<file path="config.mk">
export PLATFORM = ihp-sg13g2
export DESIGN_NAME = hpc3_rand_gen
export DESIGN_NICKNAME = d
export VERILOG_FILES = /design/src/rtl/hpc3_rand_gen_pkg.sv /design/src/rtl/lfsr64_unroll.sv /design/src/rtl/hpc3_rand_gen.sv
export SDC_FILE = /design/constraint.sdc
export NUM_CORES = 1
export LEC_CHECK = 0
export BUFFER_PORTS_ARGS = -buffer_cell sg13g2_buf_4
export CORE_ASPECT_RATIO = 0.7
export CORE_MARGIN = 17
export CORE_UTILIZATION = 40
export CTS_CLUSTER_SIZE = 8
export DETAILED_ROUTE_END_ITERATION = 12
export PLACE_DENSITY = 0.6
export RECOVER_POWER = 50
export SLEW_MARGIN = 10
export SYNTH_ARGS = -nofsm -noshare
export SYNTH_HDL_FRONTEND = slang
export SYNTH_SLANG_ARGS = --single-unit
</file>
<file path="constraint.sdc">
create_clock -name in_clock -period 1 [get_ports in_clock]
set_input_delay 0.15 -clock in_clock [delete_from_list [all_inputs] [get_ports in_clock]]
set_output_delay 0.15 -clock in_clock [all_outputs]
set_load 0.01 [all_outputs]
</file>
<file path="src/rtl/hpc3_rand_gen_pkg.sv">
// Shared constants, sizing helpers and state encoding for the HPC3 masking
// randomness generator.
package hpc3_rand_gen_pkg;

  localparam int RAND_SEED_WIDTH  = 32;
  localparam int RAND_LFSR_WIDTH  = 64;
  localparam int RAND_LFSR_UNROLL = 8;

  typedef enum logic [1:0] {
    SEED   = 2'd0,
    WARMUP = 2'd1,
    RUN    = 2'd2
  } rand_state_t;

  // One fresh random element per unordered pair of shares.
  function automatic int num_quad(input int num_shares);
    return num_shares * (num_shares - 1) / 2;
  endfunction

  function automatic int num_lfsr(input int num_shares, input int bit_width);
    return (2 * num_quad(num_shares) * bit_width + RAND_LFSR_UNROLL - 1) / RAND_LFSR_UNROLL;
  endfunction

  function automatic int num_seed_words(input int num_shares, input int bit_width);
    return num_lfsr(num_shares, bit_width) * RAND_LFSR_WIDTH / RAND_SEED_WIDTH;
  endfunction

endpackage

</file>
<file path="src/rtl/lfsr64_unroll.sv">
// Eight steps of the x^64+x^63+x^61+x^60+1 Fibonacci LFSR in one cycle.
// The first generated bit lands in bits[0].
module lfsr64_unroll
  import hpc3_rand_gen_pkg::*;
(
  input  logic [RAND_LFSR_WIDTH-1:0]  state,
  output logic [RAND_LFSR_WIDTH-1:0]  next_state,
  output logic [RAND_LFSR_UNROLL-1:0] bits
);

  logic [RAND_LFSR_WIDTH-1:0] s;
  logic                       fb;

  always_comb begin
    s    = state;
    fb   = 1'b0;
    bits = '0;
    for (int k = 0; k < RAND_LFSR_UNROLL; k++) begin
      fb      = s[63] ^ s[62] ^ s[60] ^ s[59];
      bits[k] = fb;
      s       = {s[62:0], fb};
    end
    next_state = s;
  end

endmodule

</file>
<file path="src/rtl/hpc3_rand_gen.sv">
// Reseedable LFSR bank producing registered R/P masking randomness for the
// HPC3 multipliers; seeded word-by-word, then warmed up before use.
module hpc3_rand_gen
  import hpc3_rand_gen_pkg::*;
#(
  parameter int NUM_SHARES    = 2,
  parameter int BIT_WIDTH     = 2,
  parameter int WARMUP_CYCLES = 16
) (
  input  logic                                       in_clock,
  input  logic                                       in_reset,
  input  logic [RAND_SEED_WIDTH-1:0]                 in_seed,
  input  logic                                       in_seed_valid,
  output logic                                       out_seed_ready,
  input  logic                                       in_reseed,
  input  logic                                       in_enable,
  output logic [num_quad(NUM_SHARES)*BIT_WIDTH-1:0]  out_r,
  output logic [num_quad(NUM_SHARES)*BIT_WIDTH-1:0]  out_p,
  output logic                                       out_valid,
  output logic [1:0]                                 dbg_state
);

  localparam int NUM_QUAD   = num_quad(NUM_SHARES);
  localparam int HALF_BITS  = NUM_QUAD * BIT_WIDTH;
  localparam int OUT_BITS   = 2 * HALF_BITS;
  localparam int NUM_LFSR   = num_lfsr(NUM_SHARES, BIT_WIDTH);
  localparam int SEED_WORDS = num_seed_words(NUM_SHARES, BIT_WIDTH);
  localparam int BANK_BITS  = NUM_LFSR * RAND_LFSR_WIDTH;
  localparam int GEN_BITS   = NUM_LFSR * RAND_LFSR_UNROLL;
  localparam int WCW        = $clog2(SEED_WORDS + 1);
  localparam int WUW        = $clog2(WARMUP_CYCLES + 1);

  localparam logic [WCW-1:0] LAST_WORD   = WCW'(SEED_WORDS - 1);
  localparam logic [WUW-1:0] WARMUP_INIT = WUW'(WARMUP_CYCLES);
  localparam logic [WUW-1:0] WARMUP_LAST = WUW'(1);

  rand_state_t           state;
  logic [WCW-1:0]        word_cnt;
  logic [WUW-1:0]        warm_cnt;
  logic [BANK_BITS-1:0]  bank;
  logic [BANK_BITS-1:0]  bank_next;
  logic [BANK_BITS-1:0]  bank_shift;
  logic [BANK_BITS-1:0]  bank_guarded;
  logic [GEN_BITS-1:0]   gen;
  logic                  gen_unused;

  for (genvar i = 0; i < NUM_LFSR; i++) begin : g_lfsr
    lfsr64_unroll u_lfsr (
      .state      (bank[RAND_LFSR_WIDTH*i +: RAND_LFSR_WIDTH]),
      .next_state (bank_next[RAND_LFSR_WIDTH*i +: RAND_LFSR_WIDTH]),
      .bits       (gen[RAND_LFSR_UNROLL*i +: RAND_LFSR_UNROLL])
    );
  end

  // Bits above OUT_BITS are surplus when OUT_BITS is not a multiple of 8.
  assign gen_unused = ^gen;

  // Seed words enter at the LSB end so the first word ends up in the top LFSR.
  always_comb begin
    bank_shift   = {bank[BANK_BITS-RAND_SEED_WIDTH-1:0], in_seed};
    bank_guarded = bank_shift;
    for (int i = 0; i < NUM_LFSR; i++) begin
      if (bank_shift[RAND_LFSR_WIDTH*i +: RAND_LFSR_WIDTH] == '0)
        bank_guarded[RAND_LFSR_WIDTH*i] = 1'b1;
    end
  end

  assign dbg_state = state;

  always_ff @(posedge in_clock or negedge in_reset) begin
    if (!in_reset) begin
      state          <= SEED;
      word_cnt       <= '0;
      warm_cnt       <= '0;
      bank           <= '0;
      out_r          <= '0;
      out_p          <= '0;
      out_valid      <= 1'b0;
      out_seed_ready <= 1'b1;
    end else begin
      case (state)
        SEED: begin
          if (in_seed_valid && out_seed_ready) begin
            word_cnt <= word_cnt + WCW'(1);
            if (word_cnt == LAST_WORD) begin
              bank           <= bank_guarded;
              warm_cnt       <= WARMUP_INIT;
              out_seed_ready <= 1'b0;
              state          <= WARMUP;
            end else begin
              bank <= bank_shift;
            end
          end
        end
        WARMUP: begin
          bank                <= bank_next;
          {out_p, out_r}      <= gen[OUT_BITS-1:0];
          warm_cnt            <= warm_cnt - WUW'(1);
          if (warm_cnt == WARMUP_LAST) begin
            out_valid <= 1'b1;
            state     <= RUN;
          end
        end
        RUN: begin
          // Reseed wins over a simultaneous advance; outputs are left stale.
          if (in_reseed) begin
            out_valid      <= 1'b0;
            out_seed_ready <= 1'b1;
            word_cnt       <= '0;
            state          <= SEED;
          end else if (in_enable) begin
            bank           <= bank_next;
            {out_p, out_r} <= gen[OUT_BITS-1:0];
          end
        end
        default: begin
          state <= SEED;
        end
      endcase
    end
  end

endmodule

</file>
## Yosys cells after proc, flatten, opt, wreduce, memory -nomap -nowiden

Cells that the tools add are included.

- Latch bits: 0
- Output and inout bits: 8
- Memory bits (writable): 0
- Input port bits: 37
- Memories: 0
- Register bits after elaboration: 79
- Bits in read-only memories: 0
- Logic and storage cells: 87

- Divide/modulo/power cells: 0
- Muxes and demuxes: 29
- Add/sub/neg operators: 2
- Bitwise gates (word level): 24
- $lt $le $gt $ge: 0
- Reduce and logical (&&, ||, !) cells: 14
- Shifts and indexed selects: 0
- Multiply operators: 0
- Equality and inequality tests: 10

Operators with widths:

| cell | count |
|---|---|
| 64-bit two-way mux | 3 |
| 64-bit one-hot mux with 3 select lines | 1 |
| 64-bit logical NOT | 1 |
| 1-bit XOR | 24 |
| 2-bit two-way mux | 9 |
| 2-bit inequality test (second input constant) | 6 |
| 2-bit one-hot mux with 2 select lines | 3 |
| 3-bit AND reduction | 4 |
| 4-bit AND reduction | 3 |
| 5-bit two-way mux | 2 |
| 5-bit one-hot mux with 2 select lines | 1 |
| 1-bit two-way mux | 7 |
| 2-bit one-hot mux with 3 select lines | 1 |
| 2-bit nonzero test | 3 |
| 5-bit by 1-bit == test with 1-bit output (second input constant) | 1 |
| 5-bit by 1-bit subtractor with 5-bit output (second input constant) | 1 |
| 2-bit by 1-bit == test with 1-bit output (second input constant) | 2 |
| 1-bit one-hot mux with 2 select lines | 2 |
| 3-bit nonzero test | 1 |
| 2-bit by 1-bit adder with 2-bit output (second input constant) | 1 |
| 2-bit == test (second input constant) | 1 |
| 2-bit logical NOT | 1 |
| 1-bit logical AND | 1 |

## Depth between registers and ports, before layout

Gate-level depths: netlist of run 1.

- Depth in word-level cells: 6
- Mapped depth: 7
- Mapped depth without buffers: 5

## Modules after synthesis

From an unflattened synthesis of run 1, not the netlist that was laid out.

- Cells, all modules: 539
- Area total of the unflattened synthesis: 8560.3 um2

By module, submodules not included:

| module | area an instance (um2) | instances | seq. area each (um2) | cells an instance |
|---|---|---|---|---|
| hpc3_rand_gen | 7798.3 | 1 | 3870.1 | 454 |
| lfsr64_unroll | 762.0 | 1 | 0.0 | 85 |

## Least setup slack after synthesis of run 1

OpenSTA, ideal clock, no wires.

- Kind: reg-to-reg
- From: reg state[0] (netlist: dbg_state[0])
- To: reg bank[60]
- Setup slack: -0.028 ns
- Cell stages (with the launch flop): 7
- Required time: 0.877 ns
- Path buffers: 3
- Clock period less this slack: 1.028 ns
- Library setup time: 0.123 ns
- Arrival time: 0.905 ns
- Cell sequence: dfrbpq_1 buf_16 o21ai_1 and2_2 buf_16 buf_16 mux2_2

- Word-level cells in the longest chain between the ends: 3
- Elaborated cells between the ends (all ways): 9
- Those cells by class: eq/ne: 5; mux: 1; reduce/logical: 3

RTL lines:

| what | line | RTL |
|---|---|---|
| start, declared | hpc3_rand_gen.sv:37 | `rand_state_t state;` |
| start signal, assigned | hpc3_rand_gen.sv:72 | `state <= SEED;` |
| start signal, assigned | hpc3_rand_gen.sv:89 | `state <= WARMUP;` |
| start signal, assigned | hpc3_rand_gen.sv:101 | `state <= RUN;` |
| 2-bit == test (tied with other cells) | hpc3_rand_gen.sv:81 | `case (state)` |
| 2-bit inequality test (no source line) / 3-bit nonzero test (equally long branches) | - |  |
| 4-bit AND reduction (no source line) | - |  |
| end signal, assigned | hpc3_rand_gen.sv:86 | `bank <= bank_guarded;` |
| end signal, assigned | hpc3_rand_gen.sv:91 | `bank <= bank_shift;` |
| end signal, assigned | hpc3_rand_gen.sv:96 | `bank <= bank_next;` |
| end, declared | hpc3_rand_gen.sv:40 | `logic [BANK_BITS-1:0] bank;` |

Several ways; a longest one is shown, not always the timed one.
A chain may end at the register's enable or synchronous reset.

## Worst setup path in the final report of run 1

- From: reg state[0] (netlist: dbg_state[0])
- To: reg bank[0]

Same word-level chain as after synthesis.

==> flow_summary.ini, run 1 <==
[status]
outcome = finished, violations left
violations = max-fanout violations, negative setup slack

[setup_path]
path_cells = or3_1 -> and2_2 -> buf_2 -> buf_8 -> buf_16 -> or2_2 -> a22oi_1
r2r_cells = 7
critical_path.endpoint_type = flip-flop
critPathBufInv = 3
cp_top_family = simple AND/OR/NAND/NOR gates
crit_path_start_kind = flip-flop
crit_type = flip-flop to flip-flop
worst_path_max_delay_cell = dfrbpq_2
critPathMaxStageDelay_ns = 0.20
timing.critical_path.arrival_ns = 1.26
cp_data_required_time_ns = 1.17
crit_cells = 7
crit_path_max_fanout = 6

[place]
routabilityCongestion = 0.5225
io_buffers = 44
dpl.cell_count = 531
detailedPlacementHpwl_um = 12820
placement_cell_area_um2 = 9094
placement.setup.worst_slack_ns = -0.3758

[clock_tree]
path_clk_slew_ns = 0.03
cts_num_sinks = 79
h_tree_lvl_count = 4
number_of_clock_buffers_inserted_by_tritoncts = 17
clock-root-buffer = buf_8
clkLatencyLatePin_ns = 0.30
cts_tree = built
cts_buffer_depth = 2
cts_hold_buf = 0

[sta]
final_hold_viol_count = 0
slew_headroom = 0.9058
finalMaxSlewViolations = 0
clock_skew_ns = 0.004937
worst_slew_pin_slew_ns = 0.2362
post-route-period-util = 1.094
postLayoutSetupSlackWorst_ns = -0.09424
shortest_period_the_worst_path_allows_ns = 1.094
number_of_endpoints_failing_setup_at_the_final_stage = 62
clock.fmax_ghz = 0.9139
unrepaired_setup_endpoints_after_global_routing = true
fanout_violations = 1

[layout]
antenna_cells_inserted = 0
layout-area-overhead-vs-synth_pct = 38.05
final_util = 0.5720
layout.filler_cells = 980
nets_final = 606
finish.cell_count_without_fillers = 581
drive_above_1_share = 0.2978
fin_area_um2 = 10840

[grt]
globalRouteTotalUtil = 0.07563
grt_pass1_vias = 3764
grt_overflow = 0
largest_net_degree_at_the_start_of_global_routing = 17
grt_antenna_before_repair = 0
grt_pass1_wl_um = 25590

[detailed_routing]
avgViaCountPerCell = 5.986
wire_per_inst_um = 29.35
detailedRoute.firstIterationViolations = 138
route.vias.total = 3478
firstDrtPassIters = 4
wl_um = 17050
drc_errors = 0
detail-route-antenna-nets = 0

[synthesis]
synth_top_area_frac = 0.4931
syn_avg_cell_area_um2 = 20.07
synth_largest_area_cell = dfrbpq_1
ys_ff_latch = 79
syn_area_um2 = 7849
netlist-cell-type-count = 31
seq_area_frac_synth = 0.4931
yosys-top-cells-area = dfrbpq_1, mux2_1, a21oi_1
synth.net_count = 428
synthCells = 391
yosysWarnings = 1

[floorplanning]
num_io_pins = 45
tapCellCount = 0
starting_density = 0.4144
die_y_um = 151.2
dieWidth_um = 201.4
floorplan.die_area_um2 = 30460
rows = 30
floorplan.core_area_um2 = 18940

[run]
maxCapViolCount = 0

[power_and_ir_drop]
power.density_nw_per_um2 = 1918
p_leak_nw = 610.6
power.ir.vdd_worst_mv = 24.74
p_total_w = 0.02079

[hold_path]
hold_path_depth = 4
hold_path.class = primary input to flip-flop
[synthesized netlist by cell type (all sizes together)]
cell,count
dfrbpq,79
mux2,75
a21oi,53
nor2,34
and2,26
buf,26
nor4,19
xnor2,19
o21ai,16
nand2,13
nand2b,5
nor2b,5
nand4,4
xor2,4
inv,3
nor3,3
or2,2
or3,2
a22oi,1
and3,1
nand3,1
[what timing repair did]
item / 4_1_cts / 5_1_grt
cloned: 0 / 0
endpoints found under the setup margin: 65 / 76
resized for setup: 54 / 46
setup buffers: 12 / 9
pin swaps: 30 / 17
[final cells by class]
type | count | area [um^2] | share of cell area
flip-flops and latches | 79 | 3879 | 0.3580
clock buffers | 30 | 843.7 | 0.07786
repair buffers | 185 | 2477 | 0.2286
clock inverters | 1 | 5.443 | 0.0005023
inverters | 3 | 16.33 | 0.001507
multi-input cells | 283 | 3614 | 0.3336
[per-layer routing]
metal   track usage  part of all wire  vias up  routed length (um)
Metal2       0.1615              0.49     1612                8333
Metal3       0.1420              0.50       52                8482
Metal5            0                 0        -                   0
Metal4            0             0.014        0                 237
Metal1            -                 -     1814                   -
[worst register-to-register path: cells and delay by family, from the launching register on]
| family | cells | stage delay [ns] |
|---|---|---|
| simple gates | 3 | 0.42 |
| compound gates | 1 | 0.07 |
| flops | 1 | 0.20 |
| buf+inv | 3 | 0.27 |
[power breakdown]
group / internal (W) / total, W / switching (W)
Clock: 0.00254 / 0.00363 / 0.00108
Sequential: 0.00667 / 0.00736 / 0.000691
Combinational: 0.00585 / 0.00980 / 0.00395
[final timing paths]
check	from	endpoint	slack (ns)
max in group asynchronous	in_reset	dbg_state[1]	0.27
hold reg to reg	bank[49]	bank[49]	0.31
setup / recovery	dbg_state[0]	bank[0]	-0.09
setup reg to reg	dbg_state[0]	bank[0]	-0.09
hold / removal	in_seed[25]	bank[25]	0.10
min in group asynchronous	in_reset	bank[20]	0.19
[through the flow]
step | setup TNS [ns] | hold WS (ns)
2_1_floorplan | 0 | 0.2470
3_3_place_gp | -4.698 | 0.2954
3_5_place_dp | -8.681 | 0.3001
4_1_cts | -1.427 | 0.06637
5_1_grt | -5.932 | 0.09298
6_report | -2.432 | 0.1031
[flip-flops by register name, indices dropped and copies added (netlist names)]
signal and flops:
bank 64, warm_cnt 5, dbg_state 2, out_p 2, out_r 2, word_cnt 2
out_seed_ready 1, out_valid 1
[layout by cell type (no fill, tap or decap), types with 5 or more instances in the layout]
cell	count
buf_1	102
dfrbpq_1	74
mux2_1	68
buf_4	47
nor2_1	30
a21oi_1	27
buf_8	27
a21oi_2	26
buf_16	25
and2_1	23
xnor2_1	19
o21ai_1	16
buf_2	14
nor4_1	13
nand2_1	10
mux2_2	7
nor4_2	6
dfrbpq_2	5
[cell families (layout without fill, tap and decap cells)]
kind of cell    after synthesis  after routing  synth area share
compound gates               70             70           0.08183
buf+inv                      29            219           0.07628
simple gates                115            115            0.1313
xor+xnor                     23             23           0.04253
flops                        79             79            0.4931
mux                          75             75            0.1750
No activity file was read; power rests on OpenSTA's default activity.
==> inputs of run 2 (changes only) <==
GPL_TIMING_DRIVEN = 0   (was not set)
SKIP_LAST_GASP = 1   (was not set)
==> run 2 against run 1 <==
  * Design area is 2.4% lower
  * Sequential share of layout area is 0.81 points higher
  * Non-clock buffer count shrank 60
  * Final cell count fell by 10%
  * Global-route usage increased by 0.67 points
  * Routed wire length rose by 5.5%
  * The run still ends with max-fanout violations, negative setup slack unresolved
  * Hold slack worse by 0.0076 ns
==> flow_summary.ini, run 2 (synthesis results as in run 1) <==
[sta]
unrepaired_setup_endpoints_after_global_routing = true
clock_skew_ns = 0.004209
finalMaxSlewViolations = 0
final_hold_viol_count = 0
fanout_violations = 1
post-route-period-util = 1.165
clock.fmax_ghz = 0.8584
worst_slew_pin_slew_ns = 0.3721
shortest_period_the_worst_path_allows_ns = 1.165
postLayoutSetupSlackWorst_ns = -0.1649
number_of_endpoints_failing_setup_at_the_final_stage = 62
slew_headroom = 0.8516
timing.setup.tns_ns = -5.989

[setup_path]
path_cells = nor4_2 -> nand4_1 -> o21ai_1 -> nand3_1 -> a22oi_1
critical_path.endpoint_type = flip-flop
timing.critical_path.arrival_ns = 1.33
cp_top_family = simple AND/OR/NAND/NOR gates
critPathBufInv = 0
crit_path_start_kind = flip-flop
critPathMaxStageDelay_ns = 0.24
crit-reg2reg-capture = bank[0]
rr_startpoint = bank[5]
r2r_cells = 5
cp_data_required_time_ns = 1.16
crit_type = flip-flop to flip-flop
worst_path_max_delay_cell = dfrbpq_1
crit_path_max_fanout = 4
setup.reg_to_reg.worst_slack_ns = -0.16
crit_cells = 5

[layout]
multiInputGateArea_um2 = 3562
registers_with_the_highest_flip_flop_counts = bank (64), warm_cnt (5)
fin_area_um2 = 10580
layout-area-overhead-vs-synth_pct = 34.79
final_util = 0.5585
largest_register = bank
sequential_cell_area_um2 = 3874
antenna_cells_inserted = 0
layout.filler_cells = 973
nets_final = 546
largest_register_ffs = 64
most-common-layout-cells = dfrbpq_1, mux2_1, buf_4
layout.cells.most_common = dfrbpq_1
drive_above_1_share = 0.3008

[floorplanning]
floorplan.die_area_um2 = 30460
starting_density = 0.4144
tapCellCount = 0
die_y_um = 151.2
dieWidth_um = 201.4
floorplan.core_area_um2 = 18940
rows = 30
num_io_pins = 45

[grt]
grt_overflow = 0
grt_pass1_wl_um = 27360
largest_net_degree_at_the_start_of_global_routing = 17
grt_pass1_vias = 3678
grt_antenna_before_repair = 0
globalRouteTotalUtil = 0.08234

[power_and_ir_drop]
power.share.switching = 0.2774
p_leak_nw = 630.2
power.density_nw_per_um2 = 1990
switching_power_w = 0.005840
pwr-share-seq = 0.364
power.ir.vdd_worst_mv = 31.53
clock_power_share = 0.174
cell_internal_pwr_w = 0.01521
share_comb_of_total_power = 0.463

[run]
maxCapViolCount = 0

[clock_tree]
h_tree_lvl_count = 4
clkLatencyLatePin_ns = 0.30
path_clk_slew_ns = 0.03
cts_tree = built
clock-root-buffer = buf_8
number_of_clock_buffers_inserted_by_tritoncts = 17
cts_num_sinks = 79
cts_buffer_depth = 2
cts_hold_buf = 0

[detailed_routing]
detail-route-antenna-nets = 0
route.vias.total = 3357
wl_um = 17990
firstDrtPassIters = 4
avgViaCountPerCell = 6.431
drc_errors = 0
detailedRoute.firstIterationViolations = 162
wire_per_inst_um = 34.47

[place]
placement_cell_area_um2 = 8745
io_buffers = 44
detailedPlacementHpwl_um = 13510
routabilityCongestion = 0.5095

[hold_path]
hold_path_depth = 3
worst_hold_path.endpoint = bank[8]
timing.hold.worst.start = in_seed[8]
hold_path.class = primary input to flip-flop

[status]
violations = max-fanout violations, negative setup slack
outcome = finished, violations left
run 2: changes by cell type in the layout (fill, tap and decap cells not counted), sizes merged:
cell	delta
buf	-59
run 2: power groups by stage:
| stage | logic, W | registers (W) | clock network (W) |
|---|---|---|---|
| CTS | 0.00942 | 0.00764 | 0.00367 |
| detailed placement | 0.00742 | 0.00767 | 0 |
| finish | 0.00974 | 0.00766 | 0.00366 |
| floorplan | 0.00571 | 0.00727 | 0 |
| global placement | 0.00711 | 0.00765 | 0 |
| global route | 0.0104 | 0.00781 | 0.00382 |
run 2: worst max path at each step:
stage	start	endpoint	slack [ns]
final	bank[5]	bank[0]	-0.16
after floorplan	dbg_state[1]	bank[4]	0.006
after global placement	in_seed[11]	bank[0]	-0.20
after CTS	dbg_state[0]	bank[25]	-0.13
after detailed placement	in_seed_valid	bank[16]	-0.95
after global routing	dbg_state[0]	bank[25]	-0.21
run 2: final cells by class:
type                    instances  share of cell area
plain buffers                  22             0.05831
clock buffers                  31             0.08043
clock inverters                 1           0.0005145
inverters                       3            0.001715
multi-input cells             283              0.3366
flip-flops and latches         79              0.3661
repair buffers                103              0.1562
run 2: per-stage QoR:
step                hold WS, ns  cells  power, W  worst slack [ns]
finish                  0.09551    522   0.02105           -0.1649
global placement         0.2862    435   0.01476           -0.2022
global route            0.09275    522   0.02202           -0.2108
floorplan                0.2470    391   0.01298          0.006293
detailed placement       0.2960    470   0.01509           -0.9534
CTS                     0.07397    519   0.02073           -0.1251
run 2: routing by layer:
metal / up-vias / routed length (um) / track usage
Metal3: 68 / 9007 / 0.1514
Metal2: 1597 / 8671 / 0.1793
Metal1: 1692 / - / -
Metal5: - / 0 / 0
Metal4: 0 / 314 / 0.0004262
run 2: worst register-to-register path: cells and delay by family (launching register included):
family	cells	stage delay (ns)
compound gates	2	0.27
simple gates	3	0.53
flops	1	0.24
run 2: repair_timing:
action,4_1_cts,5_1_grt
setup endpoints to repair,69,77
resized for setup,92,21
cloned,0,0
setup buffers,20,10
pin swaps,6,5
==> inputs of run 3 (changes only) <==
PLACE_DENSITY = not set   (was 0.6)
==> run 3 against run 2 <==
  * The run still ends with max-fanout violations, negative setup slack unresolved
  * Clock power about the same
  * Sequential share of layout area increased by 0.49 points
  * Sequential cell count unchanged
  * Hold slack got worse by 0.012 ns
  * Clock-buffer cell count unchanged
  * Critical path depth increased by 4
  * Register-to-register slack about the same
  * Total power decreased by 0.28%
  * Non-clock buffer count decreased by 11
  * Design area decreased by 1.3%
  * Global-route usage about the same
  * Routed wire length increased by 1.3%
==> flow_summary.ini, run 3 (synthesis results as in run 1) <==
[status]
outcome = finished, violations left
violations = max-fanout violations, negative setup slack

[detailed_routing]
drc_errors = 0
metal3WireLength_um = 8552
detailedRoute.firstIterationViolations = 321
wl_um = 18230
wire_per_inst_um = 35.68
avgViaCountPerCell = 6.581
firstDrtPassIters = 4
detail-route-antenna-nets = 0
route.layer.metal2.wl_um = 8949
route.vias.total = 3363
metal4RoutedLength_um = 645

[floorplanning]
die_y_um = 151.2
dieWidth_um = 201.4
tapCellCount = 0
floorplan.die_area_um2 = 30460
num_io_pins = 45
rows = 30
floorplan.core_area_um2 = 18940
starting_density = 0.4144

[setup_path]
worst_path_max_delay_cell = dfrbpq_2
crit_path_frequent_cell = buf_16
rr_startpoint = dbg_state[0]
critPathBufInv = 6
crit_type = flip-flop to flip-flop
cp-startpoint = dbg_state[0]
critical_path.endpoint_type = flip-flop
critPathMaxStageDelay_ns = 0.21
cp_data_required_time_ns = 1.17
crit_path_max_fanout = 8
crit_path_start_kind = flip-flop
cp_top_family = buffers and inverters
timing.critical_path.arrival_ns = 1.33
path_cells = buf_16 -> o21ai_1 -> and2_2 -> buf_16 -> buf_16 -> buf_16 -> buf_16 -> buf_16 -> a21oi_1

[hold_path]
hold_path.class = primary input to flip-flop
timing.hold.worst.start = in_seed[8]

[clock_tree]
cts_num_sinks = 79
number_of_clock_buffers_inserted_by_tritoncts = 17
cts_tree = built
h_tree_lvl_count = 4
cts_hold_buf = 0
cts_buffer_depth = 2
path_clk_slew_ns = 0.03
clkLatencyLatePin_ns = 0.30
clock-root-buffer = buf_8

[sta]
finalMaxSlewViolations = 0
final_hold_viol_count = 0
post-route-period-util = 1.152
clock_skew_ns = 0.004238
slew_headroom = 0.8703
number_of_endpoints_failing_setup_at_the_final_stage = 69
unrepaired_setup_endpoints_after_global_routing = true
worst_slew_pin_slew_ns = 0.3252
fanout_violations = 1
clock.fmax_ghz = 0.8683
postLayoutSetupSlackWorst_ns = -0.1516
shortest_period_the_worst_path_allows_ns = 1.152

[layout]
antenna_cells_inserted = 0
largest_register_ffs = 64
final_util = 0.5511
layout-area-overhead-vs-synth_pct = 33.01
nets_final = 535
drive_above_1_share = 0.2759
most-common-layout-cells = dfrbpq_1, mux2_1, buf_4
layout.cells.most_common = dfrbpq_1
registers_with_the_highest_flip_flop_counts = bank (64), warm_cnt (5)
largest_register = bank

[power_and_ir_drop]
p_leak_nw = 639.3
power.ir.vdd_worst_mv = 20.60
power.density_nw_per_um2 = 2011

[place]
routabilityCongestion = 0.4840
io_buffers = 44
detailedPlacementHpwl_um = 13860
placement.setup.worst_slack_ns = -0.9532

[grt]
grt_pass1_vias = 3558
largest_net_degree_at_the_start_of_global_routing = 17
globalRouteTotalUtil = 0.08214
grt_antenna_before_repair = 0
grt_overflow = 0
grt_pass1_wl_um = 27400

[run]
maxCapViolCount = 0
[run 3: worst register-to-register path: stages (launching register included)]
cell and delay [ns]:
dfrbpq_2 0.21, buf_16 0.08, o21ai_1 0.12, and2_2 0.17, buf_16 0.10, buf_16 0.07, buf_16 0.07, buf_16 0.07
buf_16 0.07, a21oi_1 0.06
[run 3: final timing paths]
kind	slack, ns	depth (start not counted)	endpoint
setup / recovery	-0.15	9	bank[19]
hold / removal	0.08	3	bank[8]
setup reg to reg	-0.15	9	bank[19]
hold reg to reg	0.30	2	out_valid
max in group asynchronous	0.13	4	bank[44]
min in group asynchronous	0.22	2	bank[59]
[run 3: where the power goes]
| group | total (W) | internal, W | switching (W) |
|---|---|---|---|
| combinational | 0.00966 | 0.00598 | 0.00368 |
| clock | 0.00364 | 0.00255 | 0.00109 |
| sequential | 0.00770 | 0.00666 | 0.00103 |
| total | 0.0210 | 0.0152 | 0.00580 |
[run 3: final cells by class]
type	count	area (um^2)
plain buffers	23	640.5
multi-input cells	283	3482
repair buffers	91	1571
inverters	3	16.33
clock buffers	31	851.0
flip-flops and latches	79	3874
fillers	969	8502
clock inverters	1	5.443
[run 3: repair_timing]
item	4_1_cts	5_1_grt
setup endpoints to repair	71	74
setup buffers	11	12
pin swaps	4	4
resized for setup	90	8
[run 3: metrics by stage]
stage / instance area (um^2) / power, W / setup TNS [ns] / std cells / hold slack (ns)
2_1_floorplan: 7853 / 0.01298 / 0 / 391 / 0.2470
3_3_place_gp: 8491 / 0.01463 / -3.047 / 435 / 0.2888
3_5_place_dp: 8738 / 0.01511 / -51.24 / 469 / 0.2945
4_1_cts: 10370 / 0.02066 / -6.325 / 510 / 0.07029
5_1_grt: 10440 / 0.02189 / -10.80 / 511 / 0.07927
6_report: 10440 / 0.02099 / -7.139 / 511 / 0.08362
[run 3: routing by layer]
layer / GRT usage / share of wire / up-vias
Metal1: - / - / 1667
Metal2: 0.1868 / 0.49 / 1577
Metal3: 0.1443 / 0.47 / 115
Metal4: 0.0008524 / 0.035 / 4
Metal5: 0 / 0.0048 / -
